**src/rtl/common_vl_pack.sv**
```systemverilog
// rtl/common_vl_pack.sv - vl_rec record type shared by receive_send and its consumers
package common_vl_pack;

  typedef struct packed {
    logic       vl_bit;
    logic [3:0] vl_arr;
  } vl_rec;

  localparam int VL_REC_W = $bits(vl_rec);

  // Flat storage element so the FIFO array does not depend on the struct layout
  typedef logic [VL_REC_W-1:0] vl_rec_q_t;

endpackage

```
**src/rtl/vl_rec_fifo_ctrl.sv**
```systemverilog
// rtl/vl_rec_fifo_ctrl.sv - pointer, occupancy and drop bookkeeping for vl_rec_buffer
module vl_rec_fifo_ctrl #(
  parameter int DEPTH  = 4,
  parameter int DROP_W = 8,
  localparam int PW = $clog2(DEPTH),
  localparam int CW = $clog2(DEPTH) + 1
) (
  input  logic              clk,
  input  logic              rst_n,
  input  logic              flush,
  input  logic              in_valid,
  input  logic              out_ready,
  output logic              wr_en,
  output logic [PW-1:0]     wr_ptr,
  output logic [PW-1:0]     rd_ptr,
  output logic [CW-1:0]     count,
  output logic              full,
  output logic              empty,
  output logic              overflow,
  output logic [DROP_W-1:0] drop_cnt
);

  logic [PW-1:0]     wr_ptr_q, rd_ptr_q;
  logic [CW-1:0]     count_q;
  logic              overflow_q;
  logic [DROP_W-1:0] drop_cnt_q;
  logic              pop, push, drop;

  always_comb begin
    full  = (count_q == CW'(DEPTH));
    empty = (count_q == '0);
    pop   = !empty && out_ready;
    // A full buffer still accepts when the head leaves in the same cycle
    push  = in_valid && (!full || pop);
    drop  = in_valid && full && !pop;
    wr_en = push && !flush;
  end

  always_ff @(posedge clk) begin
    if (!rst_n || flush) begin
      wr_ptr_q   <= '0;
      rd_ptr_q   <= '0;
      count_q    <= '0;
      overflow_q <= 1'b0;
      drop_cnt_q <= '0;
    end else begin
      if (push) wr_ptr_q <= wr_ptr_q + 1'b1;
      if (pop)  rd_ptr_q <= rd_ptr_q + 1'b1;
      if (push && !pop)      count_q <= count_q + 1'b1;
      else if (pop && !push) count_q <= count_q - 1'b1;
      if (drop) begin
        overflow_q <= 1'b1;
        if (drop_cnt_q != '1) drop_cnt_q <= drop_cnt_q + 1'b1;
      end
    end
  end

  assign wr_ptr   = wr_ptr_q;
  assign rd_ptr   = rd_ptr_q;
  assign count    = count_q;
  assign overflow = overflow_q;
  assign drop_cnt = drop_cnt_q;

endmodule

```
**src/rtl/vl_rec_buffer.sv**
```systemverilog
// rtl/vl_rec_buffer.sv - first-word-fall-through vl_rec FIFO with sticky drop statistics
module vl_rec_buffer
  import common_vl_pack::*;
#(
  parameter int DEPTH  = 4,
  parameter int DROP_W = 8,
  localparam int PW = $clog2(DEPTH),
  localparam int CW = $clog2(DEPTH) + 1
) (
  input  logic              clk,
  input  logic              rst_n,
  input  logic              flush,
  input  logic              in_valid,
  input  vl_rec             in_rec,
  output logic              in_ready,
  output logic              out_valid,
  input  logic              out_ready,
  output vl_rec             out_rec,
  output logic [CW-1:0]     count,
  output logic              overflow,
  output logic [DROP_W-1:0] drop_cnt
);

  vl_rec_q_t     mem_q [DEPTH];
  logic          wr_en, full, empty;
  logic [PW-1:0] wr_ptr, rd_ptr;

  vl_rec_fifo_ctrl #(
    .DEPTH  (DEPTH),
    .DROP_W (DROP_W)
  ) u_ctrl (
    .clk       (clk),
    .rst_n     (rst_n),
    .flush     (flush),
    .in_valid  (in_valid),
    .out_ready (out_ready),
    .wr_en     (wr_en),
    .wr_ptr    (wr_ptr),
    .rd_ptr    (rd_ptr),
    .count     (count),
    .full      (full),
    .empty     (empty),
    .overflow  (overflow),
    .drop_cnt  (drop_cnt)
  );

  // Flush leaves storage alone; only reset guarantees out_rec reads zero
  always_ff @(posedge clk) begin
    if (!rst_n) begin
      for (int i = 0; i < DEPTH; i++) mem_q[i] <= '0;
    end else if (wr_en) begin
      mem_q[wr_ptr] <= in_rec;
    end
  end

  assign out_rec   = vl_rec'(mem_q[rd_ptr]);
  assign out_valid = !empty;
  assign in_ready  = !full;

endmodule

```
**config.mk**
```make
export PLATFORM = asap7
export DESIGN_NAME = vl_rec_buffer
export DESIGN_NICKNAME = d
export VERILOG_FILES = /design/src/rtl/common_vl_pack.sv /design/src/rtl/vl_rec_fifo_ctrl.sv /design/src/rtl/vl_rec_buffer.sv
export SDC_FILE = /design/constraint.sdc
export NUM_CORES = 1
export LEC_CHECK = 0
export BUFFER_PORTS_ARGS = -buffer_cell BUFx2_ASAP7_75t_R
export CORE_ASPECT_RATIO = 1.75
export CORE_UTILIZATION = 55
export CORNER = TC
export DETAILED_ROUTE_END_ITERATION = 10
export HOLD_SLACK_MARGIN = 15.0
export MAX_ROUTING_LAYER = M5
export PLACE_DENSITY = 0.78
export SLEW_MARGIN = 20
export SYNTH_ARGS = -nofsm -noshare
export SYNTH_HDL_FRONTEND = slang
export SYNTH_HIERARCHICAL = 1
export SYNTH_MINIMUM_KEEP_SIZE = 0
export SYNTH_SLANG_ARGS = --single-unit
export TNS_END_PERCENT = 100
```
**constraint.sdc**
```tcl
# times in ps, capacitances in fF
create_clock -name clk -period 510 [get_ports clk]
set_input_delay 25.5 -clock clk [delete_from_list [all_inputs] [get_ports clk]]
set_output_delay 25.5 -clock clk [all_outputs]
set_load 1 [all_outputs]
```
* After elaboration in Yosys (flattened, before gate mapping)
Memory sizes are Yosys's and may differ from the RTL's. A register that Yosys moved wholly into a read port is not among the register bits.
Index checks and enable logic that the tools add are counted.
** Storage, ports and cells
- Register bits :: 16
- Memory bits (writable) :: 20
- Word-level logic and storage cells :: 43
- Memories kept :: 1
** Memory list
- mem_q :: depth 4, width 5, read ports 1, clocked after memory_dff 1, wr ports 4, line vl_rec_buffer.sv:24 : vl_rec_q_t mem_q [DEPTH];
** Cells by class
- Add/subtract/negate cells :: 5
- Equal/unequal tests :: 2
- Multiplexer cells :: 11
- Reduce and logical (&&, ||, !) cells :: 19
** Operators by type and width (count)
- $add 8x1->8 const B :: 1
- $ne 8x8->1 const B :: 1
- $logic_and 1x1->1 :: 7
- $logic_not 1->1 :: 6
- $mux 2 :: 3
- $mux 3 :: 2
- $mux 1 :: 5
- $mux 5 :: 1
- $reduce_or 5->1 :: 1
- $add 2x1->2 const B :: 2
- $add 3x1->3 const B :: 1
- $eq 3x3->1 const B :: 1
- $logic_not 3->1 :: 1
- $sub 3x1->3 const B :: 1
- $logic_or 1x1->1 :: 2
- $reduce_and 2->1 :: 1
- $reduce_bool 2->1 :: 1

* Longest topological paths before layout
Gate-level depths: netlist of the first run.
- Depth in word-level cells :: 11
- Depth in mapped cells :: 8
- Depth with buffers taken out :: 6

* Modules after synthesis
The synthesis of the first run kept the hierarchy.
** Modules (own cells, without submodules)
- vl_rec_buffer :: times used 1, cells each 138, area each 16.023 µm²
- vl_rec_fifo_ctrl :: times used 1, cells each 115, area each 13.559 µm²

* Worst setup path after synthesis of the first run
Ideal clock, no wire load.
- Path kind :: register to register
- Start point :: register u_ctrl.count_q[0], in the netlist u_ctrl/count[0]
- End point :: memory mem_q[3][0] in the netlist's numbering
- Setup time :: 17.9 ps
- Data arrival time :: 240.0 ps
- Slack :: 252.1 ps
- Cell stages (with the launch flop) :: 9
- Buffers on the path :: 2
- Path through :: DFFHQNx1 BUFx4f NAND2x1 OA31x2 AND2x2 AND3x1 BUFx6f AND2x2 OA21x2
** RTL lines
- start: declaration :: line vl_rec_fifo_ctrl.sv:24 : logic [CW-1:0] count_q;
- start signal: assignment :: line vl_rec_fifo_ctrl.sv:49 : if (push && !pop) count_q <= count_q + 1'b1;
- start signal: assignment :: line vl_rec_fifo_ctrl.sv:50 : else if (pop && !push) count_q <= count_q - 1'b1;
- end: declaration :: line vl_rec_buffer.sv:24

==> results of run 1 <==
## what timing repair did
| item | 4_1_cts | 5_1_grt |
|---|---|---|
| hold buffers | 5 | 0 |
| resized for setup | 0 | 0 |
| endpoints found under the hold margin | 10 | 0 |
## layout make-up
cell class	count	area [um^2]
inverter	40	1.764
multi-input combinational	164	16.11
fill	300	18.59
tap	70	2.041
sequential	36	10.50
clock buffer	7	0.6415
timing repair buffer	33	2.406
## through the flow
step | power, mW | setup slack, ps | std cells | hold WS [ps] | util, %
5_1_grt | 0.1502 | 178.6 | 350 | 19.51 | 64.29
6_report | 0.1473 | 188.2 | 350 | 19.89 | 64.29
4_1_cts | 0.1475 | 189.4 | 350 | 19.47 | 64.29
3_3_place_gp | 0.1035 | 194.7 | 338 | 67.83 | 62.35
3_5_place_dp | 0.1036 | 189.2 | 338 | 68.33 | 62.35
2_1_floorplan | 0.1007 | 252.1 | 253 | 50.04 | -
## Yosys cell counts
library cell	instances	share of area, %
INVx1	39	5.8
DFFHQNx1	36	35
AND2x2	27	8.0
AO21x1	26	7.7
NAND2x1	15	4.4
OA21x2	15	5.2
OA211x2	14	5.5
OR3x1	13	3.8
NOR2x1	12	3.5
AND4x2	10	3.9
AND3x1	9	2.7
BUFx2	7	1.7
OR4x1	5	1.7
AND4x1	3	1.0
AND5x1	3	1.2
XNOR2x2	3	1.6
AOI21x1	2	0.79
BUFx3	2	0.59
BUFx4f	2	0.79
BUFx6f	2	0.99
OAI21x1	2	0.79
OR2x2	2	0.59
AO31x2	1	0.79
INVx2	1	0.20
OA31x2	1	0.74
OR5x1	1	0.39
## worst paths after layout
| check | startpoint | endpoint |
|---|---|---|
| setup / recovery | u_ctrl/count[1] | mem_q[3][2] |
| setup reg to reg | u_ctrl/count[1] | mem_q[3][2] |
| hold / removal | rst_n | mem_q[3][0] |
| hold reg to reg | u_ctrl/overflow | u_ctrl/overflow |
## worst max-delay path: cells and delay by family (launching register included)
kind / cells / cell delay, ps
AO/OA/AOI/OAI: 2 / 59
flip-flops: 1 / 80
AND/OR/NAND/NOR: 4 / 171
## power breakdown
| part | leakage (nW) | switching, mW | internal [mW] |
|---|---|---|---|
| Sequential | 7.90 | 0.000635 | 0.0844 |
| Clock | 0.716 | 0.0266 | 0.0201 |
| Combinational | 24.0 | 0.00820 | 0.00725 |
## state kept, by name, summed over array words and instances, names as in the netlist
signal	count
u_ctrl/overflow	1
u_ctrl/drop_cnt	8
u_ctrl/count	3
u_ctrl/wr_ptr	2
mem_q	20
u_ctrl/rd_ptr	2
## cell families (layout without fill, tap and decap cells)
logic type      after synthesis  count (layout)  share of synthesized area, %
xor+xnor                      3               3                         1.626
buf+inv                      53              80                         10.05
flops                        36              36                         35.49
compound gates               61              61                         21.49
simple gates                100             100                         31.35
## layer usage
| layer | GRT usage (%) | vias up |
|---|---|---|
| M1 | - | 905 |
| M2 | 13.22 | 1128 |
| M3 | 17.75 | 76 |
| M4 | 1.572 | 18 |
| M5 | 2.462 | 0 |
| M6 | - | 0 |
| M7 | - | - |
==> impl_metrics.tcl, run 1 <==
set metrics [dict create \
    synth_seq_area_share_pct 35.49 \
    clock.fmax_mhz 3107 \
    rr_worst_depth 6 \
    final_cell_mix "INVx1, BUFx2, DFFHQNx1" \
    worstSkewPairLatency_ps 52 \
    clk_pin_slew_ps 31 \
    wl_m2_um 186 \
    hold_path.class "input port to flop" \
    r2r_setup_slack_ps 188 \
    drtIter0Drc 54 \
    cts_tree "done" \
    detail-route-antenna-nets 0 \
    drv_cap 0 \
    crit_slowest_cell "DFFHQNx1" \
    htree_num_levels 2 \
    fin_setup_tns_ps 0 \
    crit_arrival_ps 362 \
    m4RoutedLength_um 24 \
    status "finished clean" \
    worstPathCellList "NAND2x1 -> OA31x2 -> AND2x2 -> AND3x1 -> AND2x2 -> OA21x2" \
    relSlewSlack_pct 44.42 \
    ys_ff_latch 36 \
    syn_avg_cell_area_um2 0.1169 \
    cts.sinks 36 \
    stdcell_area_um2 33.46 \
    initial_core_util_pct 56.83 \
    antenna_cells 0 \
    cts-buffers-inserted 5 \
    dpl_cell_area_um2 32.46 \
    syn_inst 253 \
    slew_viol_final 0 \
    vias 2127 \
    drive_gt1_share_pct 40.71 \
    cp_data_required_time_ps 550 \
    finalHoldViolCount 0 \
    grt_start_max_net_pins 27 \
    top_layer_used "M5" \
    num_rows 35 \
    die_h_um 11.70 \
    tightest_slew_ps 177.8 \
    cts_buffer_depth 2 \
    wl_per_cell_um 1.500 \
    dieArea_um2 88.25 \
    m3_length_um 299 \
    cp_common_cell "AND2x2" \
    cts-root-buf "BUFx2" \
    io_pins 29 \
    cts_setup_buffers 0 \
    first_pass_iters 2 \
    endpoint_kind "flop" \
    syn-cell-area_um2 29.58 \
    power_density_mw_per_mm2 4401 \
    finalWirelength_um 525 \
    synth.net_count 263 \
    io_buffers 28 \
    die_w_um 7.543 \
    grt_first_pass_wirelength_um 862 \
    gp_congestion 0.5809 \
    fin_nets 290 \
    ys_warn_count 33 \
    cp_max_fo 13 \
    grt_usage_pct 9.555 \
    cpPeakStageDelay_ps 80 \
    grt_pass1_vias 2096 \
    overflow 0 \
    worst_setup_path_start_kind "flop" \
    core_area_um2 52.05 \
    skew_ps 5.373 \
    yosysUniqueCellTypes 26 \
    finalSetupViolations 0 \
    finalCritPeriodShare_pct 63.10 \
    ir_drop_v 0.003800 \
    hpwlAfterDp_um 403.9 \
    viasPerCell 6.077 \
    rsz0062_at_grt "no" \
    min_period_ps 321.8 \
    drc 0 \
    path_class "flop to flop" \
    synthToLayoutAreaGrowth_pct 13.11 \
    hold_depth 2 \
    leakage_nw 32.60 \
]
(Power assumes the default switching activity.)
==> inputs of run 2 (changes only) <==
- clock period: 510 -> 330 ps (I/O delays scaled with it)
==> impl_metrics.tcl, run 2 (synthesis gave the netlist of run 1 again) <==
set metrics [dict create \
    status "finished clean" \
    drv_cap 0 \
    relSlewSlack_pct 44.39 \
    htree_num_levels 2 \
    top_register "mem_q" \
    cts_setup_buffers 0 \
    wl_m2_um 188 \
    die_h_um 11.70 \
    worstPathCellList "INVx1 -> NAND2x1 -> OA211x2 -> AO21x1 -> BUFx2" \
    initial_core_util_pct 56.83 \
    cp_max_fo 21 \
    grt_usage_pct 9.754 \
    clock.fmax_mhz 3210 \
    worst_setup_path_start_kind "flop" \
    dieArea_um2 88.25 \
    drc 0 \
    m4RoutedLength_um 23 \
    drive_gt1_share_pct 42.56 \
    cpPeakStageDelay_ps 80 \
    path_buf_inv 2 \
    cts-root-buf "BUFx2" \
    path_class "flop to output port" \
    power_density_mw_per_mm2 6638 \
    io_pins 29 \
    nFillCells 302 \
    largest_reg_flops 20 \
    clk_pin_slew_ps 34 \
    finalSetupViolations 0 \
    overflow 0 \
    ir_drop_v 0.003863 \
    antenna_cells 0 \
    core_area_um2 52.05 \
    finalWirelength_um 530 \
    grt_use_m2_pct 13.55 \
    crit_arrival_ps 295 \
    dpl_cell_area_um2 32.81 \
    final_common_cell "BUFx2" \
    synthToLayoutAreaGrowth_pct 15.38 \
    viasPerCell 5.911 \
    use_m4_pct 1.618 \
    busiest_layer "M3" \
    grt_first_pass_wirelength_um 877 \
    cts_buffer_depth 2 \
    num_rows 35 \
    grt_start_max_net_pins 27 \
    slew_viol_final 0 \
    first_pass_iters 2 \
    vias 2122 \
    cts-buffers-inserted 5 \
    endpoint_kind "output port" \
    cp_data_required_time_ps 314 \
    skew_ps 4.298 \
    wl_per_cell_um 1.476 \
    finalHoldViolCount 0 \
    final_cell_mix "BUFx2, INVx1, DFFHQNx1" \
    io_buffers 28 \
    leakage_nw 33.72 \
    m3_usage_pct 18.23 \
    cts_tree "done" \
    fin_setup_tns_ps 0 \
    worstSkewPairLatency_ps 52 \
    finalCritPeriodShare_pct 94.41 \
    hpwlAfterDp_um 415.3 \
    gp_congestion 0.5762 \
    path_delay_family "buffers and inverters" \
    drtIter0Drc 43 \
    hold_depth 4 \
    detail-route-antenna-nets 0 \
    crit_cells 5 \
    tightest_slew_ps 178.0 \
    fin_nets 298 \
    grt_pass1_vias 2089 \
    rr_worst_depth 7 \
    crit_slowest_cell "INVx1" \
    hold_path.class "input port to flop" \
    min_period_ps 311.5 \
    m3_length_um 303 \
    rsz0062_at_grt "no" \
    stdcell_area_um2 34.13 \
    die_w_um 7.543 \
    fin_hold_ws_ps 19.81 \
    cts.sinks 36 \
]
==> run 2: through the flow <==
step	util [%]	std cells	setup WS [ps]	power [mW]
2_1_floorplan	-	253	72.10	0.1556
6_report	65.57	359	18.45	0.2266
3_5_place_dp	63.03	342	37.63	0.1608
3_3_place_gp	63.03	342	41.10	0.1607
4_1_cts	65.57	359	17.84	0.2280
5_1_grt	65.57	359	8.114	0.2326
==> run 2: routing by layer <==
| layer | vias up | part of all wire, % |
|---|---|---|
| M7 | - | 0 |
| M6 | 0 | 0 |
| M5 | 0 | 2.6 |
| M4 | 18 | 4.3 |
| M3 | 69 | 57 |
| M2 | 1113 | 35 |
| M1 | 922 | - |
==> run 2: layout make-up <==
| class | count | area [um^2] | area share [%] |
|---|---|---|---|
| Timing Repair Buffer | 41 | 3.047 | 8.928 |
| Sequential cell | 36 | 10.50 | 30.76 |
| Inverter | 40 | 1.764 | 5.169 |
| Tap cell | 70 | 2.041 | 5.980 |
| Multi-Input combinational cell | 164 | 16.11 | 47.20 |
| Clock buffer | 7 | 0.5978 | 1.751 |
| Clock inverter | 1 | 0.07290 | 0.2136 |
==> run 2: tightest hold or removal path: cells and delay by family <==
kind	cells	cell delay, ps
buf+inv	2	33
compound gates	1	22
simple gates	1	19
==> run 2: power breakdown <==
| part | internal (mW) | total (mW) | switching (mW) |
|---|---|---|---|
| registers | 0.130 | 0.131 | 0.000711 |
| clock network | 0.0277 | 0.0701 | 0.0425 |
| logic | 0.0120 | 0.0253 | 0.0133 |
| total | 0.170 | 0.227 | 0.0565 |
==> run 2: final timing paths <==
kind	start	end	slack, ps
max	u_ctrl/rd_ptr[1]	out_rec[4]	18
min	in_rec[4]	mem_q[3][4]	20
max reg2reg	u_ctrl/count[0]	mem_q[3][2]	22
min reg2reg	u_ctrl/overflow	u_ctrl/overflow	66
==> run 2: timing repair <==
| action | in CTS | in global routing |
|---|---|---|
| hold buffers | 9 | 0 |
| hold endpoints to repair | 11 | 0 |
| endpoints found under the setup margin | 0 | 0 |
| gates resized for setup | 0 | 0 |
==> inputs of run 3 (changes only) <==
- RECOVER_POWER: default -> 100
==> impl_metrics.tcl, run 3 (synthesis gave the netlist of run 1 again) <==
set metrics [dict create \
    status "finished clean" \
    top_register "mem_q" \
    num_rows 35 \
    p_sw_mw 0.05650 \
    ir_drop_v 0.003863 \
    min_period_ps 311.5 \
    drv_cap 0 \
    cts-root-buf "BUFx2" \
    grt_pass1_vias 2089 \
    grt_first_pass_wirelength_um 877 \
    power_density_mw_per_mm2 6647 \
    path_class "flop to output port" \
    relSlewSlack_pct 44.39 \
    rr_worst_depth 7 \
    r2r_setup_slack_ps 23 \
    wl_per_cell_um 1.474 \
    clk_pin_slew_ps 34 \
    timing.rr.end "mem_q[3][2]" \
    startpoint "u_ctrl/rd_ptr[1]" \
    gp_congestion 0.5762 \
    drive_gt1_share_pct 42.21 \
    overflow 0 \
    hold_path.class "input port to flop" \
    pwr-share-clk_pct 31.0 \
    viasPerCell 5.908 \
    dieArea_um2 88.25 \
    io_pins 29 \
    grt_start_max_net_pins 27 \
    p_comb_share_pct 11.1 \
    endpoint_kind "output port" \
    final_cell_mix "BUFx2, INVx1, DFFHQNx1" \
    worstSkewPairLatency_ps 52 \
    antenna_cells 0 \
    initial_core_util_pct 56.83 \
    largest_reg_flops 20 \
    finalHoldViolCount 0 \
    first_pass_iters 2 \
    cts-buffers-inserted 5 \
    cts_setup_buffers 0 \
    drc 0 \
    slew_viol_final 0 \
    fin_nets 298 \
    final_common_cell "BUFx2" \
    p_sw_share_pct 24.95 \
    rsz0062_at_grt "no" \
    die_h_um 11.70 \
    cts-resized-gates 0 \
    grt_usage_pct 9.754 \
    cts_buffer_depth 2 \
    vias 2121 \
    utilization_pct 65.46 \
    finalCritPeriodShare_pct 94.41 \
    leakage_nw 33.48 \
    cp_data_required_time_ps 314 \
    r2r_start "u_ctrl/count[0]" \
    cts_tree "done" \
    worst_setup_path_start_kind "flop" \
    tightest_slew_ps 178.0 \
    m3_length_um 303 \
    io_buffers 28 \
    skew_ps 4.298 \
    cts.sinks 36 \
    crit_end "out_rec[4]" \
    power.internal_mw 0.1699 \
    core_area_um2 52.05 \
    ctsHoldBuffers 9 \
    finalWirelength_um 529 \
    dpl_cell_area_um2 32.81 \
    die_w_um 7.543 \
    detail-route-antenna-nets 0 \
    drtIter0Drc 43 \
    seqPwrFrac_pct 57.9 \
    hpwlAfterDp_um 415.3 \
    fin_setup_tns_ps 0 \
    finalSetupViolations 0 \
    htree_num_levels 2 \
    wl_m2_um 188 \
    synthToLayoutAreaGrowth_pct 15.18 \
    stdcell_area_um2 34.07 \
    crit_arrival_ps 295 \
    clock.fmax_mhz 3210 \
    m4RoutedLength_um 23 \
    cp_max_fo 21 \
]
[run 3: changes by cell type in the layout (fill, tap and decap cells not counted)]
cell,before,now
INVx2,1,0
BUFx2,42,45
INVx1,39,40
BUFx3,4,1
[run 3: how the worst min path moves through the flow]
stage,startpoint,end,slack [ps],cells after the start
2_1_floorplan,out_ready,u_ctrl/count[2],41,3
3_3_place_gp,in_rec[2],mem_q[3][2],64,3
3_5_place_dp,in_rec[2],mem_q[3][2],65,3
4_1_cts,in_rec[4],mem_q[2][4],19,4
5_1_grt,in_rec[0],mem_q[3][0],18,4
6_report,in_rec[4],mem_q[3][4],20,4
[run 3: through the flow]
step	worst slack (ps)	std cells	power, mW	hold WS (ps)
3_3_place_gp	41.10	342	0.1607	63.75
5_1_grt	8.114	359	0.2326	17.82
3_5_place_dp	37.63	342	0.1608	64.51
6_report	18.45	359	0.2265	19.81
2_1_floorplan	72.10	253	0.1556	41.04
4_1_cts	17.84	359	0.2280	18.87
[run 3: critical path: stages (launching register included)]
cell and delay [ps]:
DFFHQNx1 54, INVx1 80, NAND2x1 21, OA211x2 43
AO21x1 23, BUFx2 19
[run 3: layout make-up]
type,instances,area (um^2)
multi-input cells,164,16.11
fillers,302,17.98
flip-flops and latches,36,10.50
clock inverters,1,0.07290
inverters,40,1.750
clock buffers,7,0.5978
repair buffers,41,3.003
well taps,70,2.041
[run 3: per-layer routing]
layer  GRT usage [%]  share of wire (%)  up-vias
M4             1.618                4.3       18
M2             13.55                 36     1113
M3             18.23                 57       68
M6                 -                  0        0
M1                 -                  -      922
M5             2.276                2.6        0
M7                 -                  0        -
[run 3: power groups by stage]
stage	combinational, mW	clock (mW)	sequential [mW]
floorplan	0.0188	0	0.137
global placement	0.0238	0	0.137
detailed placement	0.0238	0	0.137
CTS	0.0253	0.0716	0.131
global route	0.0264	0.0750	0.131
finish	0.0252	0.0701	0.131
